<file path="src/rtl/branch_predictor_2lvl.sv">
// Two-level local branch predictor: per-branch history table indexing saturating counters; init walker clears tables after reset.
// Latency: 1 cycle from accepted request to registered response; optional same-cycle update forwarding under BP_BYPASS_EN.
// Backpressure: req_ready low while initialising; responses and updates are never stalled.
module branch_predictor_2lvl #(
    parameter int BHT_ENTRIES = 16,
    parameter int HIST_BITS   = 4,
    parameter int PC_PHT_BITS = 3,
    parameter int CTR_BITS    = 2,
    localparam int BHT_IDX    = $clog2(BHT_ENTRIES),
    localparam int PHT_IDX    = PC_PHT_BITS + HIST_BITS
) (
    input  logic               clk,
    input  logic               reset,
    input  logic               req_valid,
    output logic               req_ready,
    input  logic [31:0]        req_pc,
    output logic               resp_valid,
    output logic               resp_taken,
    output logic [BHT_IDX-1:0] resp_bht_index,
    output logic [PHT_IDX-1:0] resp_pht_index,
    input  logic               upd_en,
    input  logic [BHT_IDX-1:0] upd_bht_index,
    input  logic [PHT_IDX-1:0] upd_pht_index,
    input  logic               upd_taken
);

    localparam int PHT_ENTRIES = 1 << PHT_IDX;
    localparam int INIT_N      = (PHT_ENTRIES > BHT_ENTRIES) ? PHT_ENTRIES : BHT_ENTRIES;
    localparam int INIT_W      = (PHT_IDX > BHT_IDX) ? PHT_IDX : BHT_IDX;
    localparam int NCHUNK      = (30 + BHT_IDX - 1) / BHT_IDX;
    localparam logic [CTR_BITS-1:0] CTR_WEAK = CTR_BITS'(1) << (CTR_BITS - 1);
    localparam logic [CTR_BITS-1:0] CTR_MAX  = '1;

    typedef enum logic {S_INIT, S_RUN} state_t;

    state_t                    r_state;
    state_t                    w_state_nxt;
    logic [INIT_W-1:0]         r_init_ptr;
    logic                      w_init_last;

    logic [HIST_BITS-1:0]      r_bht [BHT_ENTRIES];
    logic [CTR_BITS-1:0]       r_pht [PHT_ENTRIES];

    logic                      r_resp_valid;
    logic                      r_resp_taken;
    logic [BHT_IDX-1:0]        r_resp_bht_index;
    logic [PHT_IDX-1:0]        r_resp_pht_index;

    logic [NCHUNK*BHT_IDX-1:0] w_pc_ext;
    logic [BHT_IDX-1:0]        w_lk_bht_idx;
    logic [HIST_BITS-1:0]      w_lk_hist;
    logic [PHT_IDX-1:0]        w_lk_pht_idx;
    logic [CTR_BITS-1:0]       w_lk_ctr;
    logic                      w_acc;
    logic                      w_upd_act;
    logic [HIST_BITS-1:0]      w_upd_hist_nxt;
    logic [CTR_BITS-1:0]       w_upd_ctr_old;
    logic [CTR_BITS-1:0]       w_upd_ctr_nxt;
    logic                      w_unused_pc_lsb;

    assign w_unused_pc_lsb = &{1'b0, req_pc[1:0]};

    always_ff @(posedge clk) begin
        if (reset) begin
            r_state    <= S_INIT;
            r_init_ptr <= '0;
        end else begin
            r_state <= w_state_nxt;
            if (r_state == S_INIT) begin
                r_init_ptr <= r_init_ptr + 1'b1;
            end
        end
    end

    always_comb begin
        w_state_nxt = r_state;
        w_init_last = 1'b0;
        req_ready   = 1'b0;
        case (r_state)
            S_INIT: begin
                w_init_last = (r_init_ptr == INIT_W'(INIT_N - 1));
                if (w_init_last) begin
                    w_state_nxt = S_RUN;
                end
            end
            S_RUN: begin
                req_ready = 1'b1;
            end
            default: w_state_nxt = S_INIT;
        endcase
    end

    assign w_acc     = req_valid && req_ready;
    assign w_upd_act = upd_en && (r_state == S_RUN);

    // BHT index: XOR-fold of word-aligned PC in BHT_IDX-bit chunks, top chunk zero-padded.
    assign w_pc_ext = (NCHUNK*BHT_IDX)'(req_pc[31:2]);
    always_comb begin
        w_lk_bht_idx = '0;
        for (int c = 0; c < NCHUNK; c++) begin
            w_lk_bht_idx = w_lk_bht_idx ^ w_pc_ext[c*BHT_IDX +: BHT_IDX];
        end
    end

    generate
        if (HIST_BITS == 1) begin : g_hist1
            assign w_upd_hist_nxt = upd_taken;
        end else begin : g_histn
            assign w_upd_hist_nxt = {r_bht[upd_bht_index][HIST_BITS-2:0], upd_taken};
        end
    endgenerate

    assign w_upd_ctr_old = r_pht[upd_pht_index];
    always_comb begin
        w_upd_ctr_nxt = w_upd_ctr_old;
        if (upd_taken) begin
            if (w_upd_ctr_old != CTR_MAX) w_upd_ctr_nxt = w_upd_ctr_old + CTR_BITS'(1);
        end else begin
            if (w_upd_ctr_old != '0) w_upd_ctr_nxt = w_upd_ctr_old - CTR_BITS'(1);
        end
    end

`ifdef BP_BYPASS_EN
    // Forward this cycle's update so the lookup sees post-update history and counter.
    assign w_lk_hist = (w_upd_act && (upd_bht_index == w_lk_bht_idx)) ? w_upd_hist_nxt
                                                                      : r_bht[w_lk_bht_idx];
`else
    assign w_lk_hist = r_bht[w_lk_bht_idx];
`endif

    generate
        if (PC_PHT_BITS > 0) begin : g_pcbits
            assign w_lk_pht_idx = {req_pc[PC_PHT_BITS+1:2], w_lk_hist};
        end else begin : g_nopcbits
            assign w_lk_pht_idx = w_lk_hist;
        end
    endgenerate

`ifdef BP_BYPASS_EN
    assign w_lk_ctr = (w_upd_act && (upd_pht_index == w_lk_pht_idx)) ? w_upd_ctr_nxt
                                                                     : r_pht[w_lk_pht_idx];
`else
    assign w_lk_ctr = r_pht[w_lk_pht_idx];
`endif

    // Tables carry no reset; the walker rewrites every entry while in INIT.
    always_ff @(posedge clk) begin
        if (!reset) begin
            if (r_state == S_INIT) begin
                r_bht[r_init_ptr[BHT_IDX-1:0]] <= '0;
                r_pht[r_init_ptr[PHT_IDX-1:0]] <= CTR_WEAK;
            end else if (w_upd_act) begin
                r_bht[upd_bht_index] <= w_upd_hist_nxt;
                r_pht[upd_pht_index] <= w_upd_ctr_nxt;
            end
        end
    end

    always_ff @(posedge clk) begin
        if (reset) begin
            r_resp_valid     <= 1'b0;
            r_resp_taken     <= 1'b0;
            r_resp_bht_index <= '0;
            r_resp_pht_index <= '0;
        end else begin
            r_resp_valid <= w_acc;
            if (w_acc) begin
                r_resp_taken     <= w_lk_ctr[CTR_BITS-1];
                r_resp_bht_index <= w_lk_bht_idx;
                r_resp_pht_index <= w_lk_pht_idx;
            end
        end
    end

    assign resp_valid     = r_resp_valid;
    assign resp_taken     = r_resp_taken;
    assign resp_bht_index = r_resp_bht_index;
    assign resp_pht_index = r_resp_pht_index;

endmodule

</file>
<file path="config.mk">
export PLATFORM = asap7
export DESIGN_NAME = branch_predictor_2lvl
export DESIGN_NICKNAME = d
export VERILOG_FILES = /design/src/rtl/branch_predictor_2lvl.sv
export SDC_FILE = /design/constraint.sdc
export NUM_CORES = 1
export LEC_CHECK = 0
export ABC_AREA = 1
export BUFFER_PORTS_ARGS = -buffer_cell BUFx2_ASAP7_75t_R
export CORE_AREA = 1 1 28.8 29
export CORNER = WC
export CTS_CLUSTER_DIAMETER = 5
export DETAILED_ROUTE_END_ITERATION = 16
export DIE_AREA = 0 0 29.8 30
export SLEW_MARGIN = 25
export SYNTH_ARGS = -nofsm -noshare
export SYNTH_HDL_FRONTEND = slang
export SYNTH_SLANG_ARGS = --single-unit
</file>
<file path="constraint.sdc">
# times in ps, capacitances in fF
create_clock -name clk -period 910 [get_ports clk]
set_input_delay 91 -clock clk [delete_from_list [all_inputs] [get_ports clk]]
set_output_delay 91 -clock clk [all_outputs]
set_load 2 [all_outputs]
</file>
* Yosys cells after proc, flatten, opt, wreduce, memory -nomap -nowiden
Memories as Yosys holds them, arrays and structs flattened. A register that Yosys moved wholly into a read port is not among the register bits. Cells that the tools add are included.
Cells by class: add/sub/neg operators 3, equality and inequality tests 2, muxes and demuxes 19, bitwise logic cells 7, reduce and logical (&&, ||, !) cells 5
Operators by type and width (number):
- $xor A4 B4 Y4 | 6
- $mux W1 | 12
- $mux W2 | 4
- $mux W4 | 2
- $add A7 B1 Y7 const B | 1
- $eq A7 B7 Y1 const B | 1
- $mux W7 | 1
- $reduce_or A4 Y1 | 1
- $xor A4 B2 Y4 | 1
- $add A2 B1 Y2 const B | 1
- $logic_and A1 B1 Y1 | 2
- $ne A2 B2 Y1 const B | 1
- $reduce_bool A2 Y1 | 1
- $reduce_or A2 Y1 | 1
- $sub A2 B1 Y2 const B | 1
Storage, ports and cells: bits in registers 20, memory bits (writable) 320, input bits 48, output and inout bits 14, logic and storage cells 43, memories kept 2
Memories:
- r_pht | words 128, width 2, rd ports 2, clocked after memory_dff 1, write ports 1, RTL line 42 | logic [CTR_BITS-1:0] r_pht [PHT_ENTRIES];
- r_bht | words 16, width 4, rd ports 2, clocked after memory_dff 0, write ports 1, RTL line 41 | logic [HIST_BITS-1:0] r_bht [BHT_ENTRIES];

* Longest topological paths before layout
Gate-level depths: netlist of run 1. An unclocked memory read counts as a cell.
depth in word-level cells 8, mapped depth 21, gate-level depth less buffers 19

* Worst setup path before layout of run 1
No wires, ideal clock.
path kind input port to flip-flop, from input port req_pc[2], to register r_resp_taken (netlist: resp_taken), read port of r_pht, setup time 30.0 ps, arrival time 706.3 ps, data required time 880.0 ps, setup slack 173.7 ps, stages 21, path buffers 4, cells stage by stage BUFx6f -> XOR2x1 -> XOR2x2 -> NAND2x2 -> NAND2x2 -> BUFx4f -> AO21x1 -> AO21x1 -> AOI21x1 -> OAI21x1 -> OAI21x1 -> BUFx6f -> INVx3 -> BUFx4f -> AOI21x1 -> OAI21x1 -> AOI21x1 -> OAI21x1 -> NAND2x1 -> AOI21x1 -> AOI21x1
On the way: longest elaborated chain between the ends 8
Ends and longest elaborated chain:
- start: declaration | RTL line 16 | input logic [31:0] req_pc,
- $xor A4 B4 Y4 (6 in series) | RTL line 101 | w_lk_bht_idx = w_lk_bht_idx ^ w_pc_ext[c*BHT_IDX +: BHT_IDX];
- $xor A4 B2 Y4 | RTL line 101
- $mem_v2 Z16 W4
- end: declaration | RTL line 45 | logic r_resp_taken;
Parallel ways exist; a longest one is shown, timed or not. A chain may end at the register's enable or synchronous reset.

* Worst setup path after layout of run 1
from register r_state, to memory r_pht[36][0]
On the way: longest elaborated chain between the ends 7, elaborated cells between the ends (all ways) 12, those cells by class 10 x mux; 2 x reduce/logical
Ends and longest elaborated chain:
- start: declaration | RTL line 36 | state_t r_state;
- start signal: assignment | RTL line 68 | r_state <= w_state_nxt;
- $logic_and A1 B1 Y1 | RTL line 94 | assign w_upd_act = upd_en && (r_state == S_RUN);
- $mux W1 | RTL line 152 | end else if (w_upd_act) begin
- $mux W1 | RTL line 149 | if (r_state == S_INIT) begin
- $mux W1 | RTL line 148 | if (!reset) begin
- $mux W1 (implied by the code) | RTL line 154 | r_pht[upd_pht_index] <= w_upd_ctr_nxt;
- $reduce_or A2 Y1 (no source line)
- $mux W2 (no source line), or another cell as far along
- end: declaration | RTL line 42
Parallel ways exist; a longest one is shown, timed or not.

==> impl_results.md, run 1 <==
* Worst-Margin Slew at 206.3 ps
* Antenna-violating nets left at 0
* Fmax at 1306 MHz
* Count of final hold-check violations at 0
* CTS root buffer: BUFx8
* Clock skew at roughly 21 ps
* Share of the yosys chip area belonging to registers at 32.59%
* Share of cells above drive strength 1 at between 20% and 30%
* H-tree depth at 2
* Antenna diode instance count at 0
* Setup TNS at 0 ps
* CTS Buf Count at 59
* P_leak at 4405 nW
* CP Launch Point: r_state$_SDFF_PP0_
* Clock Tree Buf Depth at 3
* Pins Over Slew Limit at 0
* Mapped Area at 305.1 um^2
* Global route overflow at 0
* Drc violations at 0
* Starting Density at 39.53%
* CTS tree: done
* Crit start category: flop
* RSZ-0062 raised after global routing: false
* Drt pass-1 iters at 4
* First-pass GRT wire length at 11420 um
* Post-Syn Nets at 2659
* FF-to-FF Start: r_state$_SDFF_PP0_
* # IOs at 62
* Hpwl dp at 4995 um
* Required time of the critical path at 1019 ps
* Routed WL at between 7000 and 8000 um
* Postcts setup bufs at 0
* Total power at 0.001314 W
* Vias in the first global route at 20498
* Worst setup EP type: flop
* Final GP Congestion at 0.5884
* Final Critical Period at 765.8 ps
* Ys async rst share at 0%
* Syn Area/Cell at 0.1169 um^2
* Worst hold start: req_valid
* Gr usage total at between 10 and 15%
* Worst skew pair latency at 153 ps
* Core Util, Final at between 40% and 50%
* Core area at 771.9 um^2
* Clock Sinks at 341
* Vias/cell at 7.520
* Yosys warnings at 1
* Final net count at 2707
* Cell Rows at 103
* Max VDD drop at ~1800 uV
* CTS clk-pin slew, worst paths at 18 ps
* Status: completed
* Distinct cells, synth at 31
* Most frequent cells in the layout: NOR2x1, AOI21x1, INVx1
* Max FO, Critical Path at 12
* Area after DPL at roughly 310 um^2
* Fill cells at just under 4000
* HP Class: input port to flop
* Wire per inst at 2.553 um
* Vias at ~22000
* Slew Limit Headroom at approximately 36%
* Post-route cell area at ~340 um^2
* Largest net degree at the start of global routing at slightly below 60
* Final setup fails at 0
* DIE AREA at 894.0 um^2
* Post-Synthesis Cells at 2611
* CP Class: flop to flop
* Commonest non-fill, non-tap cell in the layout: NOR2x1
* Pwr Density at around 3900 nW/um^2
* Critical Path AT at 875 ps
* Primary FF master, synth: DFFHQNx1
* Final period util at 84.16%
* IO Port Bufs at between 50 and 60
* Synth Register Bits at 341
* Die height at 30 um
* First DRT Iteration DRCs at 369
* Area Growth Syn to Fin at 11.48%
* Number of max-cap violations at 0
* Die width at around 30 um
flip-flops by register name, summed over array words and instances, names as in the netlist:
register        cells
resp_bht_index      4
r_pht             256
resp_taken          1
resp_pht_index      7
r_bht              64
r_state             1
resp_valid          1
r_init_ptr          7
area by class of cell:
type	count	area, um^2	share of cell area (%)
clock inverter	31	3.835	1.127
sequential	341	99.44	29.23
inverter	355	15.70	4.616
multi-input combinational	1761	178.2	52.40
clock buffer	79	23.08	6.785
tap	258	7.523	2.212
timing repair buffer	141	12.33	3.626
metrics by stage:
| step | hold slack (ps) | setup WS [ps] | instances |
|---|---|---|---|
| finish | 16.52 | 144.2 | 2966 |
| CTS | 6.581 | 147.3 | 2966 |
| global route | 9.306 | 119.4 | 2966 |
| global placement | 78.13 | 55.27 | 2849 |
| floorplan | 75.59 | 173.7 | 2611 |
| detailed placement | 78.39 | 54.58 | 2851 |
worst paths after layout:
check	endpoint	slack [ps]	cells after the start
max	r_pht[36][0]$_DFFE_PP_	144	11
min	resp_valid$_SDFF_PP0_	17	3
max reg2reg	r_pht[36][0]$_DFFE_PP_	144	11
min reg2reg	r_bht[0][3]$_DFFE_PP_	79	1
worst max-delay path, stage by stage, from the launching register on:
cell	delay [ps]
DFFHQNx1	102
INVx1	31
AND3x1	68
BUFx2	80
NOR2x1	42
AO21x1	53
INVx1	34
AND3x1	111
BUFx2	94
AND2x2	60
NOR2x1	25
AOI21x1	20
power breakdown:
part           leakage (nW)  total [W]  internal (W)  switching, W
combinational          2970   0.000294     0.0000976      0.000194
sequential              887   0.000376      0.000368    0.00000619
clock                   552   0.000644      0.000440      0.000204
synthesized netlist by cell type (5+ instances only):
master,number,area share (%)
OR3x1,23,0.66
BUFx6f,5,0.24
AOI21x1,361,14
NOR3x1,32,1.7
AO221x1,8,0.38
XOR2x2,24,1.3
OA211x2,18,0.69
XNOR2x2,5,0.26
OA21x2,96,3.2
AND3x1,63,1.8
INVx1,351,5.0
NAND2x1,70,2.0
AO21x1,344,9.9
DFFHQNx1,341,33
AOI211x1,28,1.6
AND2x2,159,4.6
BUFx3,10,0.29
OAI21x1,118,4.5
BUFx2,137,3.3
NOR2x1,395,11
per-layer routing:
metal  GRT usage [%]  routed length [um]  up-vias
M1                 -                   -     8633
M2             23.71                2975    12450
M3             21.57                3788     1108
M4             2.140                 678      114
M5             1.579                 131        0
M6                 0                   0        0
M7                 0                   0        -
kinds of logic after synthesis:
kind of cell	Yosys count	synth area share (%)
compound gates	977	34.24
simple gates	754	22.59
buf+inv	509	8.993
flops	341	32.59
xor+xnor	30	1.582
repair_timing:
action	CTS	global route
resized for setup	0	0
hold buffers	5	0
hold endpoints to repair	4	0
No activity file was read; power rests on OpenSTA's default activity.
==> run 2, diff against run 1 <==
==> constraint.sdc (replaced) <==
# times in ps, capacitances in fF
create_clock -name clk -period 671 [get_ports clk]
set_input_delay 67.1 -clock clk [delete_from_list [all_inputs] [get_ports clk]]
set_output_delay 67.1 -clock clk [all_outputs]
set_load 2 [all_outputs]
==> run 2 against run 1 <==
  * Cell count grew 3.3%
  * Sequential power increased by 36%
  * Largest power group unchanged
  * Global-route usage increased by 0.23 points
  * Non-clock buffer count grew 117
  * Sequential share of layout area fell by 0.74 points
  * Clock power increased by 13%
  * Via count increased by 2.3%
  * Fmax grew 19%
==> impl_results.md, run 2 (same netlist as run 1, synthesis figures left out) <==
* Status: completed
* Multi-input logic area at 178.4 um^2 (about the same)
* HP Class: input port to flop
* Required time of the critical path at 788 ps (-232 ps)
* Clock Tree Buf Depth at 3 (unchanged)
* Hpwl dp at 5641 um (+13%)
* Final period util at 96.23% (+12 points)
* Number of max-cap violations at 0 (unchanged)
* Cell Rows at 103 (unchanged)
* IO Port Bufs at 59 (unchanged)
* Storage cell area at 99.44 um^2 (unchanged)
* Vias/cell at 7.446 (-0.99%)
* CTS root buffer: BUFx8
* PostCTS Resize Cnt at 0 (unchanged)
* Max FO, Critical Path at 18 (+6)
* Die height at 30 um (unchanged)
* Worst skew pair latency at 150 ps (-3 ps)
* Pins Over Slew Limit at 0 (unchanged)
* Cells on Worst Hold Path at 3 (unchanged)
* Most frequent cells in the layout: NOR2x1, AOI21x1, INVx1
* Worst path slowest cell: DFFHQNx1
* Core area at 771.9 um^2 (unchanged)
* Worst hold start: req_pc[3]
* CP cell instances: INVx1 > OA21x2 > OA21x2 > AO21x1 > OA21x2 > OAI21x1 > AO21x1 > AO21x1 > AND2x2 > AO32x1 > NAND2x1 > NAND3x1 > BUFx6f > BUFx2 > AOI21x1
* Antenna diode instance count at 0 (unchanged)
* Clock skew at 20.40 ps (-0.9293 ps)
* Fill cells at 3841 (-0.65%)
* Largest net degree at the start of global routing at 42 (-28%)
* Worst hold margin at 12.40 ps (-4.113 ps)
* CTS clk-pin slew, worst paths at 17 ps (about the same)
* DIE AREA at 894.0 um^2 (unchanged)
* Final Critical Period at 645.7 ps (-120.2 ps)
* Die width at 29.80 um (unchanged)
* Postcts setup bufs at 0 (unchanged)
* Vias at 22807 (+2.3%)
* Antenna-violating nets left at 0 (unchanged)
* Worst slack, placed at -78.00 ps (-132.6 ps)
* First DRT Iteration DRCs at 436 (+18%)
* H-tree depth at 2 (unchanged)
* FF-to-FF Start: r_pht[31][1]$_DFFE_PP_
* Total power at 0.001665 W (+27%)
* Critical Path AT at 762 ps (-113 ps)
* Clock Sinks at 341 (unchanged)
* Slew Limit Headroom at 45.70% (+10 points)
* Worst R2R Setup Slack at 25 ps (-119 ps)
* Final net count at 2815 (+4.0%)
* Commonest non-fill, non-tap cell in the layout: NOR2x1
* Count of final hold-check violations at 0 (unchanged)
* Pwr Density at 4771 nW/um^2 (+23%)
* Fmax at 1549 MHz (+19%)
* Drt pass-1 iters at 4 (unchanged)
* Crit path largest cell delay at 89 ps (-21 ps)
* Global route overflow at 0 (unchanged)
* Area Growth Syn to Fin at 14.37%
* P_leak at 4622 nW (+4.9%)
* Worst setup EP type: flop
* CTS tree: done
* CTS Buf Count at 50 (-15%)
* Reg2Reg Depth at 15 (+4)
* Starting Density at 39.53% (unchanged)
* Routed WL at 7790 um (+2.9%)
* WHS Endpoint: resp_pht_index[5]$_SDFFE_PP0P_
* Final setup fails at 0 (unchanged)
* Largest regs: r_pht (256), r_bht (64)
* Gr usage total at 10.37% (+0.23 points)
* CP Class: flop to flop
* Drc violations at 0 (unchanged)
* Max VDD drop at 2439 uV (+35%)
* Worst path buffer plus inverter count at 3 (-1)
* RSZ-0062 raised after global routing: false
* Largest reg by FF count: r_pht
* Wire per inst at 2.543 um (-0.39%)
* Crit start category: flop
* Max reg flops at 256 (unchanged)
* Final GP Congestion at 0.6008 (+2.1%)
* First-pass GRT wire length at 11640 um (+1.9%)
* Family with the most delay on the worst path: compound AO/OA/AOI/OAI gates
* Worst-Margin Slew at 173.8 ps (-32.58 ps)
* Reg2reg end: r_pht[116][0]$_DFFE_PP_
* Vias in the first global route at 20441 (-0.28%)
* Setup WS post-layout at 25.33 ps (-118.8 ps)
* # IOs at 62 (unchanged)
* Share of cells above drive strength 1 at 23.74% (+2.8 points)
run 2: changes by cell type in the layout (fill, tap and decap cells not counted), sizes merged:
| cell | delta |
|---|---|
| CKINVDC | +5 |
| INV | -17 |
| BUF | +109 |
run 2: what timing repair did:
action / CTS / global route
hold endpoints to repair: 4 / 0
setup endpoints to repair: 0 / 0
hold buffers: 6 / 0
run 2: area by class of cell:
class,count,share of cell area [%]
Multi-Input combinational cell,1761,51.11
Tap cell,258,2.156
Inverter,355,4.508
Timing Repair Buffer,258,7.186
Clock inverter,19,1.187
Clock buffer,71,5.360
Sequential cell,341,28.49
run 2: worst max path at each step:
| stage | start | endpoint | cells past startpoint |
|---|---|---|---|
| after floorplan | req_pc[2] | resp_taken$_SDFFE_PP0P_ | 20 |
| after global placement | req_pc[2] | resp_taken$_SDFFE_PP0P_ | 19 |
| after detailed placement | req_pc[2] | resp_taken$_SDFFE_PP0P_ | 20 |
| after CTS | r_pht[31][1]$_DFFE_PP_ | r_pht[116][0]$_DFFE_PP_ | 15 |
| after global routing | r_pht[31][1]$_DFFE_PP_ | r_pht[117][0]$_DFFE_PP_ | 15 |
| final | r_pht[31][1]$_DFFE_PP_ | r_pht[116][0]$_DFFE_PP_ | 15 |
run 2: stage by stage:
step | util (%) | area, um^2 | setup TNS (ps) | std cells
3_5_place_dp | 42.19 | 325.7 | -1649 | 2967
3_3_place_gp | 42.19 | 325.7 | -855.6 | 2967
4_1_cts | 45.21 | 349.0 | 0 | 3063
5_1_grt | 45.21 | 349.0 | 0 | 3063
2_1_floorplan | - | 305.8 | -24.41 | 2611
6_report | 45.21 | 349.0 | 0 | 3063
run 2: power by group:
| part | switching [W] | internal [W] |
|---|---|---|
| Clock | 0.000253 | 0.000475 |
| Combinational | 0.000254 | 0.000168 |
| Sequential | 0.0000100 | 0.000500 |
run 2: routing by layer:
layer  vias up  routed length [um]  global-route usage, %
M7           -                   0                      0
M6           0                   0                      0
M5           0                 145                  1.485
M4         131                 693                  1.861
M3        1214                3851                  21.90
M2       12625                3098                  24.85
M1        8837                   -                      -
run 2: worst min-delay path: cells and delay by family:
kind	cells	cell delay, ps
buffers and inverters	2	72
AOI/OAI and AO/OA	1	41
==> run 3, diff against run 2 <==
--- a/config.mk
+++ b/config.mk
@@ -5,13 +5,12 @@
 export SDC_FILE = /design/constraint.sdc
 export NUM_CORES = 1
 export LEC_CHECK = 0
-export ABC_AREA = 1
 export BUFFER_PORTS_ARGS = -buffer_cell BUFx2_ASAP7_75t_R
-export CORE_AREA = 1 1 28.8 29
+export CORE_AREA = 1 1 27.9 28.1
 export CORNER = WC
 export CTS_CLUSTER_DIAMETER = 5
 export DETAILED_ROUTE_END_ITERATION = 16
-export DIE_AREA = 0 0 29.8 30
+export DIE_AREA = 0 0 28.9 29.1
 export SLEW_MARGIN = 25
 export SYNTH_ARGS = -nofsm -noshare
 export SYNTH_HDL_FRONTEND = slang
==> run 3 against run 2 <==
  * The flow now finishes with violations (negative setup slack)
  * Via count is 5.0% lower
  * Sequential power is 3% higher
  * Total power up 12%
  * Count of clock-buffer cells in the layout up 1
  * Critical path type is now input port to flop
  * Critical endpoint is now resp_taken$_SDFFE_PP0P_
  * Largest power group unchanged
==> impl_results.md, run 3 <==
* Drc violations at 0 (unchanged)
* Die height at 29.10 um (-3.0%)
* Yosys warnings at 1 (unchanged)
* Worst R2R Setup Slack at 15 ps (-10 ps)
* Wire per inst at 2.736 um (+7.6%)
* Distinct cells, synth at 37 (+19%)
* Worst hold margin at 18.81 ps (+6.405 ps)
* Crit path largest cell delay at 80 ps (-10 ps)
* Syn Area/Cell at 0.1221 um^2 (+4.5%)
* Clock skew at 20.94 ps (+0.5468 ps)
* Status: complete, but fails checks
* Worst-Margin Slew at 199.9 ps (+26.17 ps)
* Starting Density at 39.36% (-0.17 points)
* Share of the yosys chip area belonging to registers at 34.87% (+2.3 points)
* Final Critical Period at 699.8 ps (+54.10 ps)
* Synth Register Bits at 341 (unchanged)
* Area Growth Syn to Fin at 14.47% (about the same)
* Top-count cell post-synth: AO21x1
* Mapped Area at 285.2 um^2 (-6.5%)
* Slew Limit Headroom at 37.53% (-8.2 points)
* First DRT Iteration DRCs at 394 (-9.6%)
* Core area at 724.6 um^2 (-6.1%)
* Die width at 28.90 um (-3.0%)
* Worst skew pair latency at 151 ps (about the same)
* RSZ-0062 raised after global routing: true
* Synth top cells by count: AO21x1, DFFHQNx1, NOR2x1
* Most frequent cells in the layout: AO21x1, DFFHQNx1, NOR2x1
* Failing checks: negative setup slack
* Antenna diode instance count at 0 (unchanged)
* Largest reg by FF count: r_pht
* Setup WS post-layout at -28.77 ps (-54.10 ps)
* Clock Tree Buf Depth at 3 (unchanged)
* Final net count at 2492 (-11%)
* Yosys top cell by area: DFFHQNx1
* Antenna-violating nets left at 0 (unchanged)
* Max VDD drop at 3402 uV (+39%)
* Final GP Congestion at 0.6085 (+1.3%)
* CP Class: input port to flop
* Worst path buffer plus inverter count at 2 (-1)
* CTS root buffer: BUFx8
* HP Class: input port to flop
* Clock Sinks at 341 (unchanged)
* # IOs at 62 (unchanged)
* Family with the most delay on the worst path: compound AO/OA/AOI/OAI gates
* Complex-gate fraction of the synthesized area at 32.65% (-1.6 points)
* Post-Synthesis Cells at 2336 (-11%)
* Vias/cell at 7.913 (+6.3%)
* Required time of the critical path at 800 ps (+12 ps)
* Final setup fails at 1 (+1)
* Primary FF master, synth: DFFHQNx1
* Synth top area cells: DFFHQNx1, AO21x1, NOR2x1, AOI21x1, OA21x2
* CTS tree: done
* Critical Path AT at 828 ps (+66 ps)
* Worst setup EP type: flop
* Cell Rows at 100 (-2.9%)
* Post-Syn Nets at 2384 (-10%)
* CP dominant cell by count: XNOR2x2
* Pwr Density at 5698 nW/um^2 (+19%)
* Commonest non-fill, non-tap cell in the layout: AO21x1
* Pins Over Slew Limit at 0 (unchanged)
* CTS Buf Count at 52 (+4.0%)
* P_leak at 4381 nW (-5.2%)
* CP cell instances: BUFx2 > XNOR2x2 > XNOR2x2 > XOR2x2 > BUFx3 > NAND2x1 > OA211x2 > OA33x2 > AND2x2 > AND3x2 > AO33x2 > OA21x2 > OR4x1 > AO222x2 > AO22x2
* Simple-gate share of the synthesized area at 23.81% (+1.2 points)
* Global route overflow at 0 (unchanged)
* Cells on Worst Hold Path at 3 (unchanged)
* Number of max-cap violations at 0 (unchanged)
* Gr usage total at 10.41% (+0.039 points)
* H-tree depth at 2 (unchanged)
* Worst path slowest cell: OA33x2
* Largest regs: r_pht (256), r_bht (64)
* Hpwl dp at 5339 um (-5.4%)
* First-pass GRT wire length at 11080 um (-4.8%)
* Max reg flops at 256 (unchanged)
* Adder-cell area share of the yosys netlist at 0.09202% (+0.092 points)
* Vias at 21674 (-5.0%)
* Count of final hold-check violations at 0 (unchanged)
* DIE AREA at 841.0 um^2 (-5.9%)
* Share of cells above drive strength 1 at 36.78% (+13 points)
* CTS clk-pin slew, worst paths at 19 ps (+2 ps)
* Largest family of logic cells by synthesized area: compound AO/OA/AOI/OAI gates
* Crit start category: input port
* Worst path depth at 15 (unchanged)
* Final period util at 104.3% (+8.1 points)
* Ys async rst share at 0% (unchanged)
* Routed WL at 7494 um (-3.8%)
* Placed cell count at 2626 (-11%)
* Post-synthesis xor/xnor area fraction at 1.764% (+0.18 points)
* Final std cells w/o fill at 2739 (-11%)
* IO Port Bufs at 59 (unchanged)
* Vias in the first global route at 19510 (-4.6%)
* Largest net degree at the start of global routing at 37 (-12%)
* Max FO, Critical Path at 8 (-10)
* Fmax at 1429 MHz (-7.7%)
* Drt pass-1 iters at 5 (+1)
* Reg2Reg Depth at 13 (-2)
* Area share of the largest cell type after synthesis at 34.87% (+2.3 points)
## run 3: where the power goes
| group | internal (W) | switching (W) |
|---|---|---|
| registers | 0.000508 | 0.0000167 |
| clock network | 0.000521 | 0.000269 |
| logic | 0.000267 | 0.000274 |
| total | 0.00130 | 0.000560 |
## run 3: path summary, 6_finish.rpt
path,from,end
min reg2reg,r_bht[0][1]$_DFFE_PP_,r_bht[0][1]$_DFFE_PP_
min,req_pc[4],resp_pht_index[6]$_SDFFE_PP0P_
max reg2reg,r_pht[49][1]$_DFFE_PP_,r_pht[98][0]$_DFFE_PP_
max,req_pc[10],resp_taken$_SDFFE_PP0P_
## run 3: cell type report
class | instances | area [um^2]
clock inverters | 26 | 5.482
clock buffers | 72 | 20.15
inverters | 89 | 3.980
well taps | 251 | 7.319
flip-flops and latches | 341 | 99.44
multi-input cells | 1704 | 166.7
repair buffers | 256 | 23.44
fillers | 3631 | 398.2
## run 3: cells by family after synthesis
family | count (synthesis)
fa+ha+maj | 2
buf+inv | 291
simple gates | 767
flops | 341
compound gates | 904
xor+xnor | 31
## run 3: tightest hold or removal path: cells and delay by family
family | cells | cell delay, ps
buffers and inverters | 2 | 71
AOI/OAI and AO/OA | 1 | 50
## run 3: layer usage
metal	up-vias	track usage (%)	wire length, um
M5	2	2.174	199
M4	170	2.122	669
M7	-	0	0
M2	12033	24.31	2849
M3	1252	21.86	3774
M1	8217	-	-
M6	0	0	0
## run 3: timing repair
item / CTS / global route
gates resized for setup: 7 / 12
hold buffers: 5 / 0
endpoints found under the setup margin: 9 / 20
gates cloned: 0 / 2
hold endpoints to repair: 2 / 0
setup buffers: 0 / 2
pin swaps: 1 / 6
## run 3: per-stage QoR
stage	worst slack, ps	instance area (um^2)	power [W]	util (%)	TNS, ps
2_1_floorplan	-105.7	286.2	0.0009698	-	-105.7
3_5_place_dp	-166.1	298.7	0.001063	41.23	-9112
3_3_place_gp	-156.5	298.7	0.001058	41.23	-9479
4_1_cts	-15.64	325.0	0.001854	44.86	-15.64
5_1_grt	-24.37	326.5	0.001907	45.05	-24.37
6_report	-28.77	326.5	0.001860	45.05	-28.77
